**src/rtl/alu_writeback.sv**
```systemverilog
// rtl/alu_writeback.sv - ALU result writeback sequencer: up to three register-file writes per op plus flag register.
module alu_writeback #(
  parameter int N     = 16,
  parameter int RADDR = 4
) (
  input  logic             clk,
  input  logic             rst_n,
  input  logic             in_valid,
  output logic             in_ready,
  input  logic [N-1:0]     y,
  input  logic [N-1:0]     yhigh,
  input  logic [N-1:0]     out_to_a,
  input  logic             co,
  input  logic             zero,
  input  logic             overflow,
  input  logic             negative,
  input  logic             use32bit,
  input  logic             a_wr_en,
  input  logic             flags_we,
  input  logic [RADDR-1:0] dest,
  output logic             rf_we,
  output logic [RADDR-1:0] rf_addr,
  output logic [N-1:0]     rf_data,
  input  logic             rf_ready,
  output logic [3:0]       flags,
  output logic             op_done
);

  typedef enum logic [1:0] {
    IDLE  = 2'd0,
    WR_LO = 2'd1,
    WR_HI = 2'd2,
    WR_A  = 2'd3
  } state_t;

  state_t           state, state_n;
  logic [N-1:0]     y_q, yhigh_q, a_q;
  logic             use32_q, awr_q;
  logic [RADDR-1:0] dest_q;
  logic             accept;

  assign accept = in_valid & in_ready;

  always_ff @(posedge clk) begin
    if (!rst_n) begin
      state   <= IDLE;
      y_q     <= '0;
      yhigh_q <= '0;
      a_q     <= '0;
      use32_q <= 1'b0;
      awr_q   <= 1'b0;
      dest_q  <= '0;
      flags   <= 4'b0000;
    end else begin
      state <= state_n;
      if (accept) begin
        y_q     <= y;
        yhigh_q <= yhigh;
        a_q     <= out_to_a;
        use32_q <= use32bit;
        awr_q   <= a_wr_en;
        dest_q  <= dest;
        if (flags_we)
          flags <= {co, zero, overflow, negative};
      end
    end
  end

  // Write states only advance when the register file takes the write.
  always_comb begin
    state_n  = state;
    in_ready = 1'b0;
    rf_we    = 1'b0;
    rf_addr  = '0;
    rf_data  = '0;
    case (state)
      IDLE: begin
        in_ready = 1'b1;
        if (in_valid)
          state_n = WR_LO;
      end
      WR_LO: begin
        rf_we   = 1'b1;
        rf_addr = dest_q;
        rf_data = y_q;
        if (rf_ready) begin
          if (use32_q)
            state_n = WR_HI;
          else if (awr_q)
            state_n = WR_A;
          else
            state_n = IDLE;
        end
      end
      WR_HI: begin
        rf_we   = 1'b1;
        rf_addr = dest_q + RADDR'(1);
        rf_data = yhigh_q;
        if (rf_ready)
          state_n = awr_q ? WR_A : IDLE;
      end
      WR_A: begin
        rf_we   = 1'b1;
        rf_addr = '0;
        rf_data = a_q;
        if (rf_ready)
          state_n = IDLE;
      end
      default: state_n = IDLE;
    endcase
  end

  assign op_done = rf_we & rf_ready & (state_n == IDLE);

endmodule

```
**config.mk**
```make
export PLATFORM = asap7
export DESIGN_NAME = alu_writeback
export DESIGN_NICKNAME = d
export VERILOG_FILES = /design/src/rtl/alu_writeback.sv
export SDC_FILE = /design/constraint.sdc
export NUM_CORES = 1
export LEC_CHECK = 0
export BUFFER_PORTS_ARGS = -buffer_cell BUFx4_ASAP7_75t_R
export CAP_MARGIN = 40
export CORE_ASPECT_RATIO = 1.25
export CORE_UTILIZATION = 54
export CORNER = WC
export CTS_CLUSTER_DIAMETER = 50
export DETAILED_ROUTE_END_ITERATION = 8
export HOLD_SLACK_MARGIN = 6.0
export PLACE_DENSITY = 0.83
export SETUP_SLACK_MARGIN = 20.0
export SYNTH_ARGS = -nofsm -noshare
export SYNTH_HDL_FRONTEND = slang
export SYNTH_SLANG_ARGS = --single-unit
```
**constraint.sdc**
```tcl
# times in ps, capacitances in fF
create_clock -name clk -period 380 [get_ports clk]
set_input_delay 38 -clock clk [delete_from_list [all_inputs] [get_ports clk]]
set_output_delay 38 -clock clk [all_outputs]
set_load 1 [all_outputs]
```
==> metrics, run 1 <==
outcome=finished, violations left; failing checks=negative setup slack; worst hold-check path type=in -> reg; final design utilization=0.741; crit-path max FO=16; Worst Setup SP=state[0]$_SDFF_PN0_; WP data required=342 ps; final hold vios=0; # nets final=approximately 540; Worst-Margin Slew=approximately 140 ps; Skew-Pair Late Insertion Delay=94 ps; Hold Path Origin=yhigh[6]; max-slew violations=0; RSZ-0062 raised after global routing=yes; Design Power=between 0.0003 and 0.0004 W; core area=between 80 and 90 sq um; initial DRC count=84; Final Critical Period=434 ps; Initial Utilization=0.558; DIE AREA=126 sq um; crit path kind=reg -> out; Rows=37; Mapped Nets=~420; DP HPWL=around 630 um; Synth Cell Area=45.8 sq um; Routed Antenna Nets=0; Synth top area share=0.382; delay-heaviest family, CP=flip-flops; synth-to-layout area growth=32.6%; sequential area share after synthesis=0.382; Top FF cell, synth=DFFHQNx1; most frequent cells in the layout=78 x BUFx2, 73 x BUFx4, 62 x OA211x2, 58 x DFFHQNx1, 52 x NAND2x1; Pwr Density=6520 nW/um^2; largest net degree at the start of global routing=slightly above 60; Final period util=1.14; leakage=812 nW; Bufs and invs on worst path=2; clock sinks=60; CTS tree=done; drt wl/cell=around 1.8 um; Pre-antenna DRT Iters=2; main area contributors after synthesis=DFFHQNx1 38%, OA211x2 16%, NAND2x1 10%; H-tree depth=3; Die Wd=a little over 10 um; commonest non-fill, non-tap cell in the layout=BUFx2; Remaining DRCs=0; mean post-synth cell area=~0.13 sq um; WL final=about 970 um; clk buf depth=2; CTS buffer count=9; Setup Skew=between 7 and 8 ps; Max stage delay cell, worst path=DFFHQNx2; Setup WS post-layout=-53.7 ps; Yosys cell types=23; crit path DAT=roughly 400 ps; relative slew slack=0.554; Finish-stage setup viols=21; # diodes=0; Synth Register Bits=60; CP Capture Type=output pin; MaxCap Viol Count=0; clock slew seen by the registers of the worst setup and hold paths=~50 ps; worst vdd ir=~1.9 mV; I/O pin cnt=90; FILL cells=between 300 and 400; CP peak stage delay=108 ps; via count=3547; reg2reg start=state[0]$_SDFF_PN0_; Die Y=between 10 and 15 um; Hold Slack=between 20 and 25 ps; cell chain of the critical path=BUFx6f, NAND2x1, OA211x2, AO21x1, BUFx4; Yosys warning count=1; Cells after Synth=between 300 and 400; gr ovfl total=0; global placement routability congestion=around 0.54; port bufs=a little under 90; vias in the first global route=about 3.5k; share of layout cells above drive strength 1=0.625; Total Routing Usage GR=0.0947; Fmax=2310 MHz; first-pass GRT wire length=~1.5 mm; crit path launch type=flop; FFs w/ async S/R, synth=0; Vias/cell=6.44; Root Buffer=BUFx2; leading area contributor after synthesis=DFFHQNx1
[layer usage]
metal | vias to the layer above | wire length, um | track usage
M4 | 68 | 93 | 0.0354
M5 | 0 | 63 | 0.0480
M1 | 1400 | - | -
M6 | 0 | 0 | 0
M7 | - | 0 | 0
M2 | 1852 | 339 | 0.194
M3 | 227 | 469 | 0.188
[flip-flops by register name (all words and copies together) (netlist names)]
| register | flops |
|---|---|
| a_q | 16 |
| y_q | 16 |
| yhigh_q | 16 |
| dest_q | 4 |
| flags | 4 |
| state | 2 |
| awr_q | 1 |
| use32_q | 1 |
[kinds of logic (layout without fill, tap and decap cells)]
logic type,after synthesis,count (layout),synth area share
AO/OA/AOI/OAI,105,105,0.261
XOR/XNOR,1,1,0.00350
AND/OR/NAND/NOR,92,92,0.180
flip-flops,60,60,0.382
buffers and inverters,102,219,0.174
[metrics by stage]
step	area (sq um)	cells	TNS (ps)	setup WS, ps
global route	60.7	551	-1273	-69.1
CTS	59.8	543	-884	-49.9
detailed placement	51.5	455	0	18.1
floorplan	45.8	360	0	41.7
finish	60.7	551	-925	-53.7
global placement	51.5	455	0	26.3
[what timing repair did]
| item | CTS | global route |
|---|---|---|
| endpoints found under the setup margin | 36 | 81 |
| hold endpoints to repair | 58 | 3 |
| setup buffers | 14 | 5 |
| hold buffers | 58 | 1 |
| gates cloned | 0 | 2 |
| pin swaps | 1 | 1 |
| resized for setup | 39 | 10 |
[synthesized netlist by cell type (2+ instances only)]
cell type / n
INVx1: 18
NAND2x1: 53
OA211x2: 62
DFFHQNx1: 60
OA21x2: 3
AND4x1: 3
BUFx2: 31
AO21x1: 23
AND3x1: 2
BUFx6f: 5
OR2x2: 8
NOR2x1: 6
OR3x1: 2
BUFx3: 48
AND2x2: 15
OAI22x1: 13
OAI21x1: 2
[worst paths after layout]
| check | end | slack (ps) | cells after the start |
|---|---|---|---|
| worst max-delay path | rf_data[12] | -54 | 5 |
| worst min-delay path | yhigh_q[6]$_SDFFE_PN0P_ | 25 | 3 |
| worst max register to register | y_q[3]$_SDFFE_PN0P_ | 3 | 7 |
| worst min register to register | yhigh_q[6]$_SDFFE_PN0P_ | 122 | 2 |
[worst register-to-register path: stages, from the launching register on]
cell,delay [ps]
DFFHQNx2,118
BUFx2,44
AND2x4,31
NAND2x2,32
BUFx6f,39
BUFx12f,35
NAND2x1,21
OA211x2,53
[area by class of cell]
class	count	area [sq um]	area share
multi-input combinational	198	20.4	0.336
timing repair buffer	185	18.3	0.301
sequential	60	17.5	0.289
tap	74	2.16	0.0355
clock buffer	14	1.41	0.0233
inverter	18	0.816	0.0134
clock inverter	2	0.146	0.00240
[where the power goes]
part           leakage (nW)  internal [W]  switching, W  total [W]
registers               169      0.000165     0.0000101   0.000175
clock network          24.8     0.0000486     0.0000531   0.000102
logic                   618     0.0000733     0.0000449   0.000119
total                   812      0.000287      0.000108   0.000396
(Power assumes the default switching activity.)
==> inputs of run 2 (changes only) <==
--- a/config.mk
+++ b/config.mk
@@ -5,13 +5,13 @@
 export SDC_FILE = /design/constraint.sdc
 export NUM_CORES = 1
 export LEC_CHECK = 0
-export BUFFER_PORTS_ARGS = -buffer_cell BUFx4_ASAP7_75t_R
 export CAP_MARGIN = 40
 export CORE_ASPECT_RATIO = 1.25
-export CORE_UTILIZATION = 54
+export CORE_UTILIZATION = 63
 export CORNER = WC
 export CTS_CLUSTER_DIAMETER = 50
 export DETAILED_ROUTE_END_ITERATION = 8
+export DONT_BUFFER_PORTS = 1
 export HOLD_SLACK_MARGIN = 6.0
 export PLACE_DENSITY = 0.83
 export SETUP_SLACK_MARGIN = 20.0
==> run 2 against run 1 <==
  * The run still ends with negative setup slack unresolved
  * Power grew 3.2%
  * Via count is 3.6% higher
  * Routed wire length increased by 14%
  * Critical path type unchanged
  * Largest cell class unchanged
==> metrics, run 2 (synthesis gave the netlist of run 1 again) <==
max-slew violations=0; CTS buffer count=9; I/O pin cnt=90; largest net degree at the start of global routing=a little over 60; Inst Count DP=~360; Die Y=roughly 12 um; Routed Antenna Nets=0; reg2reg start=state[0]$_SDFF_PN0_; TNS Setup=-759 ps; vias in the first global route=3316; crit path launch type=flop; Rows=35; leakage=approximately 700 nW; initial DRC count=between 70 and 80; final design utilization=0.812; MaxCap Viol Count=0; post-route insts no fill=545; via count=3673; # nets final=approximately 530; Comb pwr share=0.273; Regs by FF count=a_q (16), y_q (16), yhigh_q (16); outcome=finished, violations left; Die Wd=9.62 um; port bufs=0; clk buf depth=2; Setup Skew=between 6 and 7 ps; first-pass GRT wire length=1.49 mm; gr ovfl total=0; commonest non-fill, non-tap cell in the layout=BUFx2; FILL cells=between 200 and 300; RSZ-0062 raised after global routing=yes; register share of total power=0.431; Hold Path Sink=yhigh_q[12]$_SDFFE_PN0P_; most frequent cells in the layout=167 x BUFx2, 62 x OA211x2, 58 x DFFHQNx1, 53 x NAND2x1, 23 x AO21x1; worst reg-to-reg path cell count=8; CP Capture Type=output pin; clock slew seen by the registers of the worst setup and hold paths=slightly below 50 ps; Skew-Pair Late Insertion Delay=roughly 94 ps; crit path kind=reg -> out; Initial Utilization=0.641; CTS tree=done; Sw Ratio=0.271; RR Endpoint=y_q[4]$_SDFFE_PN0P_; global placement routability congestion=0.523; Final Critical Period=between 400 and 500 ps; Pint=just under 0.0003 W; drt wl/cell=about 2.0 um; # diodes=0; Worst-Margin Slew=approximately 260 ps; switching power total=roughly 0.00011 W; Total Routing Usage GR=0.107; Fmax=2440 MHz; crit path DAT=roughly 370 ps; final hold vios=0; DIE AREA=between 100 and 150 sq um; Hold Path Origin=yhigh[12]; Pre-antenna DRT Iters=4; core area=between 70 and 80 sq um; worst vdd ir=between 1.5 and 2 mV; Remaining DRCs=0; crit-path max FO=5; share of layout cells above drive strength 1=0.623; Final period util=1.08; R2R Setup Slk=-14 ps; Setup WS post-layout=-29.1 ps; synth-to-layout area growth=26.7%; relative slew slack=0.202; Clock power frac=0.297; WL final=~1.1 mm; WP data required=342 ps; failing checks=negative setup slack; Vias/cell=between 6 and 7; hold path depth=3; Pwr Density=7040 nW/um^2; worst hold-check path type=in -> reg; clock sinks=60; DP HPWL=561 um; Finish-stage setup viols=53; Root Buffer=BUFx2; H-tree depth=3
run 2: metal layers:
metal	global-route usage	up-vias	wire length (um)
M5	0.0512	2	59
M1	-	1396	-
M2	0.217	1910	359
M7	0	-	0
M3	0.212	290	565
M6	0	0	0
M4	0.0434	75	120
run 2: repair_timing:
action / 4_1_cts / 5_1_grt
hold endpoints to repair: 60 / 46
gates cloned: 0 / 6
resized for setup: 24 / 11
hold buffers: 101 / 46
pin swaps: 2 / 2
setup endpoints to repair: 21 / 80
setup buffers: 13 / 6
run 2: through the flow:
stage | power (W) | instance area, sq um | setup slack [ps] | hold slack (ps)
after floorplan | 0.000266 | 45.8 | 41.7 | 82.5
after global placement | 0.000250 | 41.6 | 49.4 | 48.0
after detailed placement | 0.000251 | 41.6 | 42.2 | 51.1
after CTS | 0.000389 | 52.7 | -20.7 | -14.3
after global routing | 0.000418 | 58.0 | -43.3 | 4.22
final | 0.000409 | 58.0 | -29.1 | 12.3
run 2: final cells by class:
class                      instances  area [sq um]  share of cell area
multi-input combinational        198          20.3               0.350
inverter                          18         0.831              0.0143
timing repair buffer             183          15.4               0.266
sequential                        60          17.5               0.302
clock inverter                     1        0.0729             0.00126
clock buffer                      15          1.81              0.0312
tap                               70          2.04              0.0352
run 2: critical path: stages, from the launching register on:
cell and delay, ps:
DFFHQNx2 123, INVx2 28, BUFx6f 32, AO21x1 27, AO22x1 33, AND2x2 33
run 2: power by group through the flow:
stage	Combinational, W	Clock (W)	Sequential [W]
after global placement	0.0000684	0	0.000181
after global routing	0.000115	0.000126	0.000177
after detailed placement	0.0000691	0	0.000182
after floorplan	0.0000858	0	0.000180
after CTS	0.0000928	0.000121	0.000175
final	0.000111	0.000121	0.000176
run 2: how the worst max path moves through the flow:
stage | startpoint | to | slack, ps | cells after the start
floorplan | state[0]$_SDFF_PN0_ | rf_addr[3] | 42 | 5
global placement | state[1]$_SDFF_PN0_ | a_q[15]$_SDFFE_PN0P_ | 49 | 5
detailed placement | state[1]$_SDFF_PN0_ | y_q[6]$_SDFFE_PN0P_ | 42 | 5
CTS | state[0]$_SDFF_PN0_ | rf_data[5] | -21 | 4
global route | state[0]$_SDFF_PN0_ | op_done | -43 | 5
finish | state[0]$_SDFF_PN0_ | op_done | -29 | 5
